**src/rtl/fifo_sync.sv**
```systemverilog
// Single-clock FIFO with occupancy level, almost-full/empty thresholds, optional FWFT output, flush and sticky error flags.
// Latency: flags and level update one clock after an accepted put/get; FWFT=0 read data is registered, FWFT=1 head word is combinational.
// Backpressure: put is refused while full (sets overrun), get is refused while empty (sets underrun); no same-cycle bypass.
module fifo_sync #(
    parameter int W      = 8,
    parameter int ORDER  = 4,
    parameter int AFULL  = 12,
    parameter int AEMPTY = 4,
    parameter int FWFT   = 0
) (
    input  logic             clock,
    input  logic             reset,
    input  logic             flush,
    input  logic [W-1:0]     in,
    input  logic             put,
    output logic             full,
    output logic [W-1:0]     out,
    input  logic             get,
    output logic             empty,
    output logic [ORDER:0]   level,
    output logic             afull,
    output logic             aempty,
    output logic             overrun,
    output logic             underrun
);

    localparam int D = 1 << ORDER;

    // Threshold constants sized to the level register so comparisons stay width-matched.
    localparam logic [ORDER:0]   LVL_D      = (ORDER+1)'(D);
    localparam logic [ORDER:0]   LVL_AFULL  = (ORDER+1)'(AFULL);
    localparam logic [ORDER:0]   LVL_AEMPTY = (ORDER+1)'(AEMPTY);
    localparam logic [ORDER:0]   LVL_ONE    = (ORDER+1)'(1);
    localparam logic [ORDER-1:0] PTR_ONE    = ORDER'(1);

    logic [W-1:0]     ram [D];
    logic [ORDER-1:0] wp;
    logic [ORDER-1:0] rp;
    logic             do_put;
    logic             do_get;

    // Flags come only from the registered level, so there is no path from put/get to any flag.
    assign full   = (level == LVL_D);
    assign empty  = (level == '0);
    assign afull  = (level >= LVL_AFULL);
    assign aempty = (level <= LVL_AEMPTY);

    // Acceptance looks at pre-edge state only; a full FIFO refuses put even if a get frees a slot this cycle.
    assign do_put = put && !full;
    assign do_get = get && !empty;

    // Storage write; held off during reset and flush so an aborted or flushed cycle leaves no trace.
    always_ff @(posedge clock) begin
        if (!reset && !flush && do_put) begin
            ram[wp] <= in;
        end
    end

    // Pointers, level and sticky error flags; flush outranks put/get in the same cycle.
    always_ff @(posedge clock or posedge reset) begin
        if (reset) begin
            wp       <= '0;
            rp       <= '0;
            level    <= '0;
            overrun  <= 1'b0;
            underrun <= 1'b0;
        end else if (flush) begin
            wp       <= '0;
            rp       <= '0;
            level    <= '0;
            overrun  <= 1'b0;
            underrun <= 1'b0;
        end else begin
            if (do_put) begin
                wp <= wp + PTR_ONE;
            end
            if (do_get) begin
                rp <= rp + PTR_ONE;
            end
            if (put && !do_put) begin
                overrun <= 1'b1;
            end
            if (get && !do_get) begin
                underrun <= 1'b1;
            end
            case ({do_put, do_get})
                2'b10:   level <= level + LVL_ONE;
                2'b01:   level <= level - LVL_ONE;
                default: level <= level;
            endcase
        end
    end

    generate
        if (FWFT != 0) begin : g_fwft
            // Head word shown directly; value is stale but stable when empty.
            assign out = ram[rp];
        end else begin : g_reg
            logic [W-1:0] out_q;

            // Registered read: only an accepted get reloads the output; it holds across refusals and flush.
            always_ff @(posedge clock or posedge reset) begin
                if (reset) begin
                    out_q <= '0;
                end else if (!flush && do_get) begin
                    out_q <= ram[rp];
                end
            end

            assign out = out_q;
        end
    endgenerate

endmodule

```
**config.mk**
```make
export PLATFORM = ihp-sg13g2
export DESIGN_NAME = fifo_sync
export DESIGN_NICKNAME = d
export VERILOG_FILES = /design/src/rtl/fifo_sync.sv
export SDC_FILE = /design/constraint.sdc
export NUM_CORES = 1
export LEC_CHECK = 0
export ABC_AREA = 1
export ABC_CLOCK_PERIOD_IN_PS = 4730
export BUFFER_PORTS_ARGS = -buffer_cell sg13g2_buf_2
export CAP_MARGIN = 20
export CORE_ASPECT_RATIO = 0.8
export CORE_UTILIZATION = 60
export DETAILED_ROUTE_END_ITERATION = 10
export GPL_ROUTABILITY_DRIVEN = 0
export PLACE_DENSITY = 0.79
export SETUP_SLACK_MARGIN = 0.15
export SYNTH_ARGS = -nofsm -noshare
export SYNTH_HDL_FRONTEND = slang
export SYNTH_SLANG_ARGS = --single-unit
export TNS_END_PERCENT = 10
```
**constraint.sdc**
```tcl
create_clock -name clock -period 4.73 [get_ports clock]
set_input_delay 0.946 -clock clock [delete_from_list [all_inputs] [get_ports clock]]
set_output_delay 0.946 -clock clock [all_outputs]
set_load 0.01 [all_outputs]
```
==> results of run 1 <==
==> worst min-delay path: stages, from the launching register on <==
cell	delay, ps
dfrbpq_1	170
nand2_1	40
o21ai_1	40
==> per-stage QoR <==
stage	instances	hold slack, ps	area, sq um	setup WS [ps]	power [mW]
floorplan	931	265	14100	2510	2.32
global placement	997	273	14400	2440	2.49
detailed placement	997	280	14400	2380	2.51
CTS	1055	289	16000	2620	3.96
global route	1055	299	16000	2560	4.10
finish	1055	286	16000	2630	3.97
==> area by class of cell <==
class	instances	share of cell area, %
clock buffer	49	9.41
clock inverter	9	0.306
inverter	32	1.13
multi-input combinational	572	31.5
sequential	151	46.3
tie	128	5.81
timing repair buffer	114	5.53
==> cell families after synthesis <==
family	count (synthesis)
AO/OA/AOI/OAI	207
XOR/XNOR	1
buffers and inverters	80
flip-flops	151
multiplexers	1
other	1
AND/OR/NAND/NOR	363
==> routing by layer <==
layer | GRT usage [%] | vias to the layer above | routed length [microns] | share of wire, %
Metal1 | - | 3187 | - | -
Metal3 | 16.9 | 248 | 11600 | 43
Metal4 | 0.391 | 2 | 1540 | 5.7
Metal5 | 0 | - | 38 | 0.14
Metal2 | 27.4 | 2860 | 13900 | 51
==> synth_stat cells (all sizes together) <==
library cell and count:
nand2 196, tiehi 1, buf 48, nor2 24, a21o 6, dfrbpq 151
mux2 1, and3 1, nand3 77, nand4 3, a22oi 7, xnor2 1
inv 32, nand2b 54, nor2b 3, a21oi 37, a221oi 5, o21ai 152
nor3 5
==> registers in the layout, indices dropped and copies added (netlist names) <==
signal / count
level: 5
underrun: 1
overrun: 1
ram: 128
wp: 4
out: 8
rp: 4
==> worst paths after layout <==
check	slack (ps)	to	from	depth (start not counted)
worst max-delay path	2630	empty	level[0]	4
worst min-delay path	290	ram[12][0]	ram[12][0]	2
worst max register to register	2830	out[7]	rp[0]	9
worst min register to register	290	ram[12][0]	ram[12][0]	2
max in group asynchronous	3330	rp[0]	reset	4
min in group asynchronous	1070	wp[2]	reset	3
==> power breakdown <==
part           switching [mW]  internal [mW]
registers              0.0655           1.93
clock network           0.442           1.01
logic                   0.332          0.189
total                   0.840           3.13
==> key figures, run 1 <==
Setup path
  • Critical Path End Type: output pin
  • Crit path max fanout: 7
  • Delay-heaviest family, CP: simple AND/OR/NAND/NOR gates
  • Startpoint types: flop
  • Crit-path cells: nor2_2 -> nand2_2 -> nor2_1 -> buf_2
  • Critical Path Max Stage Delay: 240 ps
  • WP buf/inv: 1
  • CP Class: flop to output pin
  • Worst EP required: 3780 ps
  • Slowest CP cell: dfrbpq_1
  • WP data arrival: 1150 ps

Floorplanning
  • I/O Pins: 32
  • Die Area: 33600 sq um
  • Die Width: 200 microns
  • Row Count: 34
  • Well-tap cell count: 0
  • Initial Util: 61.9%
  • Die Y: 167 microns
  • Core area: 21200 sq um

Logic synthesis
  • Synth top area share: 56.3%
  • Post-synth cell types: 28
  • Largest area contributor in the netlist: dfrbpq_1
  • Cell count after synthesis: 804
  • Post-synthesis compound-gate area fraction: 14.8%
  • Ys Warns: 1
  • Post-synthesis sequential element count: 151
  • Mux share of post-synthesis cell area: 0.138%
  • Xor and xnor area share after synthesis: 0.110%
  • Largest family of logic cells by synthesized area: simple AND/OR/NAND/NOR gates
  • Post-Syn Area: 13100 sq um
  • Avg Inst Size Synth: 16.3 sq um
  • Synth top area cells: dfrbpq_1 56%, o21ai_1 10%, nand2_1 8.9%, nand3_1 5.3%, nand2b_1 3.7%
  • Simple-gate share of the synthesized area: 23.4%
  • Seq/Total Area, Yosys: 56.3%

Finish
  • Antenna diodes: 0
  • Reg area: 7400 sq um
  • P&R area growth vs syn: 21.6%
  • Fillers: 900
  • Share of layout cells above drive strength 1: 11.8%
  • Nets: 1061
  • Most frequent cells in the layout: 162 x nand2_1, 152 x o21ai_1, 151 x dfrbpq_1
  • Commonest non-fill, non-tap cell in the layout: nand2_1
  • Core Util, Final: 75.3%
  • Area occupied by multi-input gates: 5040 sq um

STA
  • Final Slew Violations: 0
  • Period utilisation layout: 44.4%
  • Max Clock Freq: 0.476 GHz
  • Count of final setup violators: 0
  • RSZ-0062 raised after global routing: false
  • Final Hold Vio Count: 0
  • Pins over their fanout limit: 1
  • Clk_skew: 5.65 ps
  • Worst rel slew slack: 82.0%
  • Worst Tran Pin Value: 450 ps
  • Setup TNS: 0 ps
  • Crit path time final: 2100 ps

Global routing
  • Pin count of the biggest net entering global routing: 17
  • Vias in the first global route: 6207
  • Gr ovfl total: 0
  • All-layer global routing usage: 10.9%
  • Initial antenna violation count: 0
  • First-pass GRT wire length: 42200 microns

Clock network
  • CTS Sinks: 151
  • CTS tree: done
  • Inserted Clock Buffers: 49
  • Hold_buf cts: 0
  • Reg clk slew, reported paths: 30 ps
  • Setup Buffers After CTS: 0
  • CTS root buffer: buf_8
  • H-tree levels: 5
  • Worst-Skew Late Latency: 370 ps
  • Post-cts gate resize count: 0
  • Max clock buf depth: 3

Power and ir drop
  • Lkg Pwr: 434 nW
  • VDD IR max: 7250 uV
  • PD cells: 248 nW/um^2

Routing
  • Post-route ant nets: 0
  • Number of DRC markers in iteration 0: 461
  • Via count: 6297
  • Residual DRC count: 0
  • Avg WL per Cell: 25.6 microns
  • First-pass DRT Iterations: 4
  • Via/cell ratio: 5.97
  • WL final: 27000 microns

Place
  • HPWL after detailed placement: 19800 microns
  • PortBufs: 31

Outcome
  • Failing checks: fanout limit
  • Status: finished with violations

Hold path
  • Worst hold path type: flop to flop

Job
  • Max-cap violations: 0
Note: power is estimated with default switching activity, not from simulation.
==> run 2, diff against run 1 <==
- ABC_AREA: 1 -> 0
- ABC_CLOCK_PERIOD_IN_PS: 4730 -> 2200
- clock period: 4.73 -> 2.2 ns (I/O delays scaled with it)
==> run 2 against run 1 <==
Effect of this change:
- the run still ends with fanout limit unresolved
- count of clock-buffer cells in the layout is the same
- sequential power grew 110%
- synthesized area shrank 1.8%
- first-iteration DRC count shrank 47%
- global-route usage shrank 1.8 points
- die area shrank 1.4%
- cell area shrank 2.8%
- critical path type is now flop to flop
- critical endpoint is now ram[0][2]
==> key figures, run 2 <==
Outcome
  • Status: finished with violations
  • Failing checks: fanout limit

Hold path
  • Worst hold path type: input port to flop

Clock network
  • Reg clk slew, reported paths: 20 ps
  • Inserted Clock Buffers: 49
  • Worst-Skew Late Latency: 370 ps
  • H-tree levels: 5
  • CTS Sinks: 151
  • Max clock buf depth: 3
  • CTS tree: done
  • CTS root buffer: buf_8
  • Hold_buf cts: 0
  • Post-cts gate resize count: 0
  • Setup Buffers After CTS: 0

STA
  • Max Clock Freq: 0.560 GHz
  • Clk_skew: 6.23 ps
  • Final Slew Violations: 0
  • Count of final setup violators: 0
  • Pins over their fanout limit: 1
  • Worst Tran Pin Value: 534 ps
  • Final Hold Vio Count: 0
  • Worst rel slew slack: 78.7%
  • Crit path time final: 1790 ps
  • Period utilisation layout: 81.2%
  • RSZ-0062 raised after global routing: false
  • Setup TNS: 0 ps
  • Post-route setup slack: 415 ps

Power and ir drop
  • VDD IR max: 3470 uV
  • Power Total: 8.12 mW
  • Lkg Pwr: 462 nW
  • Power Internal: 6.70 mW
  • Sw power: 1.42 mW
  • PD cells: 522 nW/um^2
  • Sequential share of power: 51.9%
  • Clock power frac: 38.2%
  • Logic pwr share: 9.9%
  • Sw frac: 17.5%

Logic synthesis
  • Post-Syn Area: 12900 sq um
  • Seq/Total Area, Yosys: 57.3%
  • Xor and xnor area share after synthesis: 1.01%
  • Main synth FF type: dfrbpq_1
  • Post-synthesis sequential element count: 151
  • Cell count after synthesis: 488
  • Post-synth cell types: 30
  • Largest family of logic cells by synthesized area: multiplexers
  • Simple-gate share of the synthesized area: 4.82%
  • Largest area contributor in the netlist: dfrbpq_1
  • Post-synth top cells: 151 x dfrbpq_1, 138 x mux2_1, 40 x mux4_1, 32 x buf_1, 22 x nor2_1
  • Post-synthesis compound-gate area fraction: 1.35%
  • Mux share of post-synthesis cell area: 31.2%
  • Ys Warns: 1
  • Avg Inst Size Synth: 26.5 sq um
  • Synth top area share: 57.3%
  • Synth top area cells: dfrbpq_1 57%, mux2_1 19%, mux4_1 12%, buf_1 1.8%, nor2_1 1.2%
  • Cell with the most instances after synthesis: dfrbpq_1

Setup path
  • Critical Path End Type: flop
  • Startpoint types: flop
  • CP Class: flop to flop
  • WP data arrival: 2030 ps
  • Crit path max fanout: 8
  • Worst EP required: 2440 ps

Floorplanning
  • Die Area: 33100 sq um
  • Core area: 21000 sq um
  • I/O Pins: 32
  • Row Count: 34
  • Well-tap cell count: 0
  • Initial Util: 61.4%
  • Die Width: 199 microns
  • Die Y: 166 microns

Global routing
  • Initial antenna violation count: 0
  • All-layer global routing usage: 9.11%
  • Pin count of the biggest net entering global routing: 17
  • First-pass GRT wire length: 34100 microns
  • Gr ovfl total: 0
  • Vias in the first global route: 4689

Place
  • PortBufs: 31
  • Dpl cells: 644
  • Dpl ws: 409 ps
  • HPWL after detailed placement: 15800 microns

Finish
  • Core Util, Final: 73.9%
  • P&R area growth vs syn: 20.4%
  • Most frequent cells in the layout: 151 x dfrbpq_1, 138 x mux2_1, 128 x tiehi
  • Area occupied by multi-input gates: 4960 sq um
  • Layout Cells excl Fill: 702
  • Antenna diodes: 0
  • Max reg flops: 128
  • Share of layout cells above drive strength 1: 12.4%
  • Reg area: 7400 sq um
  • Commonest non-fill, non-tap cell in the layout: dfrbpq_1
  • Most flops, register: ram
  • Fillers: 819
  • Nets: 708

Routing
  • Number of DRC markers in iteration 0: 244
  • Post-route ant nets: 0
  • First-pass DRT Iterations: 4
  • WL final: 22200 microns
  • Residual DRC count: 0
  • Via count: 4312
  • Via/cell ratio: 6.14
  • Avg WL per Cell: 31.6 microns

Job
  • Max-cap violations: 0
## run 2: cell count changes after synthesis, sizes merged, moves of 4 or more
| cell | previous run | this run |
|---|---|---|
| nand2 | 196 | 9 |
| o21ai | 152 | 8 |
| mux2 | 1 | 138 |
| nand3 | 77 | 10 |
| nand2b | 54 | 3 |
| mux4 | 0 | 40 |
| a21oi | 37 | 6 |
| inv | 32 | 8 |
| a22oi | 7 | 0 |
| buf | 48 | 54 |
| a21o | 6 | 1 |
| xnor2 | 1 | 5 |
| xor2 | 0 | 4 |
## run 2: final cells by class
type	instances	area share (%)
clock buffer	49	9.68
clock inverter	9	0.315
inverter	8	0.280
multi-input combinational	274	31.9
sequential	151	47.6
tie	128	5.98
timing repair buffer	83	4.30
## run 2: metrics by stage
| stage | hold slack [ps] | area [sq um] |
|---|---|---|
| after floorplan | 287 | 13800 |
| after global placement | 272 | 14000 |
| after detailed placement | 285 | 14000 |
| after CTS | 233 | 15500 |
| after global routing | 239 | 15500 |
| final | 253 | 15500 |
## run 2: metal layers
| metal | track usage [%] | wire, microns |
|---|---|---|
| Metal5 | 0 | 16 |
| Metal2 | 21.3 | 11400 |
| Metal4 | 0.0263 | 436 |
| Metal3 | 15.6 | 10400 |
## run 2: critical path, stage by stage, from the launching register on
cell,delay [ps]
dfrbpq_1,230
buf_1,150
or4_1,160
o21ai_1,120
nor3_1,260
nand2_1,500
mux2_1,240
## run 2: kinds of logic after synthesis
kind of cell / Yosys count
buffers and inverters: 62
flip-flops: 151
other: 1
AO/OA/AOI/OAI: 17
XOR/XNOR: 9
multiplexers: 178
AND/OR/NAND/NOR: 70
## run 2: final timing paths
path,cells past startpoint,slack [ps],from,end
min reg2reg,2,290,underrun,underrun
min,2,250,flush,wp[0]
max reg2reg,6,410,level[2],ram[0][2]
max in group asynchronous,3,1400,reset,rp[1]
min in group asynchronous,2,460,reset,overrun
max,6,410,level[2],ram[0][2]
## run 2: power groups by stage
stage	Sequential, mW	Combinational [mW]	Clock (mW)
6_report	4.21	0.806	3.10
5_1_grt	4.23	0.878	3.25
4_1_cts	4.21	0.807	3.12
3_5_place_dp	4.24	0.797	0
3_3_place_gp	4.23	0.782	0
2_1_floorplan	4.19	0.600	0
==> run 3, diff against run 2 <==
- ABC_CLOCK_PERIOD_IN_PS: 2200 -> 1600
- CORE_UTILIZATION: 60 -> 54
- PLACE_DENSITY: 0.79 -> 0.75
- clock period: 2.2 -> 1.6 ns (I/O delays scaled with it)
==> run 3 against run 2 <==
Effect of this change:
- the run still ends with fanout limit unresolved
- global-route usage is 0.48 points lower
- cell area is 2.6% higher
- core utilization is 5.9 points lower
- sequential cell count stayed put
- setup slack worse by 290 ps
- hold slack worse by 73 ps
- count of clock-buffer cells in the layout stayed put
- critical path type unchanged
- highest routed layer unchanged
==> key figures, run 3 (same netlist as run 2, synthesis figures left out) <==
Floorplanning
  • Well-tap cell count: 0
  • Row Count: 36
  • I/O Pins: 32
  • Initial Util: 55.1%
  • Die Width: 208 microns
  • Die Area: 36000 sq um
  • Core area: 23400 sq um
  • Die Y: 173 microns

Clock network
  • Max clock buf depth: 3
  • Inserted Clock Buffers: 49
  • Worst-Skew Late Latency: 370 ps
  • Reg clk slew, reported paths: 30 ps
  • CTS tree: done
  • H-tree levels: 5
  • CTS Sinks: 151
  • CTS root buffer: buf_8

Setup path
  • Crit path max fanout: 7
  • Crit-path cells: or4_1 -> o21ai_1 -> buf_2 -> nor3_2 -> nand4_1 -> buf_1 -> buf_1 -> mux2_1
  • Startpoint types: flop
  • Critical Path End Type: flop
  • WP data arrival: 1720 ps
  • Most used cell, CP: buf_1
  • CP Class: flop to flop
  • Critical Path Max Stage Delay: 270 ps
  • Slowest CP cell: or4_1
  • Worst EP required: 1850 ps

STA
  • Final Slew Violations: 0
  • Worst rel slew slack: 85.2%
  • Final Hold Vio Count: 0
  • Worst Tran Pin Value: 371 ps
  • Crit path time final: 1480 ps
  • Setup TNS: 0 ps
  • Worst hold slack: 180 ps
  • Pins over their fanout limit: 1
  • Count of final setup violators: 0
  • Period utilisation layout: 92.5%
  • Clk_skew: 2.94 ps
  • Post-route setup slack: 121 ps
  • Max Clock Freq: 0.676 GHz
  • RSZ-0062 raised after global routing: true

Finish
  • Share of layout cells above drive strength 1: 15.4%
  • Most frequent cells in the layout: 150 x dfrbpq_1, 138 x mux2_1, 128 x tiehi
  • Commonest non-fill, non-tap cell in the layout: dfrbpq_1
  • Fillers: 1013
  • P&R area growth vs syn: 23.5%
  • Max reg flops: 128
  • Nets: 742
  • Antenna diodes: 0
  • Core Util, Final: 68.0%
  • Layout Cells excl Fill: 736
  • Most flops, register: ram
  • Final Cell Area: 15900 sq um

Routing
  • Avg WL per Cell: 31.2 microns
  • Via/cell ratio: 6.04
  • Via count: 4445
  • First-pass DRT Iterations: 4
  • Post-route ant nets: 0
  • Residual DRC count: 0
  • WL final: 22900 microns
  • Number of DRC markers in iteration 0: 235

Job
  • Max-cap violations: 0

Power and ir drop
  • VDD IR max: 6600 uV
  • Power Total: 11.2 mW
  • PD cells: 705 nW/um^2
  • Lkg Pwr: 586 nW

Global routing
  • Vias in the first global route: 4771
  • Initial antenna violation count: 0
  • Gr ovfl total: 0
  • All-layer global routing usage: 8.64%
  • Pin count of the biggest net entering global routing: 17
  • First-pass GRT wire length: 35000 microns

Outcome
  • Failing checks: fanout limit
  • Status: finished with violations

Hold path
  • Worst hold path type: input port to flop

Place
  • Dpl cell area: 14200 sq um
  • Dpl cells: 664
  • Dpl ws: 19.7 ps
  • PortBufs: 31
  • HPWL after detailed placement: 16400 microns
==> run 3: critical path: cells and delay by family, from the launching register on <==
family	cells	cell delay [ps]
muxes	1	200
and+or+nand+nor	3	390
AOI/OAI and AO/OA	1	150
DFF	1	240
buffers and inverters	3	390
==> run 3: metal layers <==
layer   wire (microns)  track usage (%)
Metal5              19                0
Metal4             387                0
Metal3            9680             13.7
Metal2           12800             21.6
==> run 3: final cells by class <==
class,instances,area [sq um],share of cell area [%]
clock inverter,9,49.0,0.307
tie,128,929,5.83
multi-input combinational,274,4980,31.2
sequential,151,7400,46.4
clock buffer,49,1500,9.43
timing repair buffer,117,1040,6.53
inverter,8,43.5,0.273
==> run 3: power breakdown <==
part           switching [mW]  internal, mW
clock network            1.29          2.98
logic                   0.509         0.683
registers               0.169          5.61
total                    1.97          9.27
==> run 3: timing repair <==
item / 4_1_cts / 5_1_grt
gates cloned: 0 / 0
resized for setup: 3 / 9
pin swaps: 1 / 7
setup buffers: 0 / 14
endpoints found under the setup margin: 74 / 135
hold buffers: 0 / 0
==> run 3: final timing paths <==
kind / start / to / slack [ps] / cells after the start
min in group asynchronous: reset / level[4] / 360 / 2
max in group asynchronous: reset / out[5] / 910 / 3
worst max-delay path: level[3] / ram[7][3] / 120 / 8
worst max register to register: level[3] / ram[7][3] / 120 / 8
worst min-delay path: in[7] / ram[5][7] / 180 / 2
worst min register to register: underrun / underrun / 290 / 2
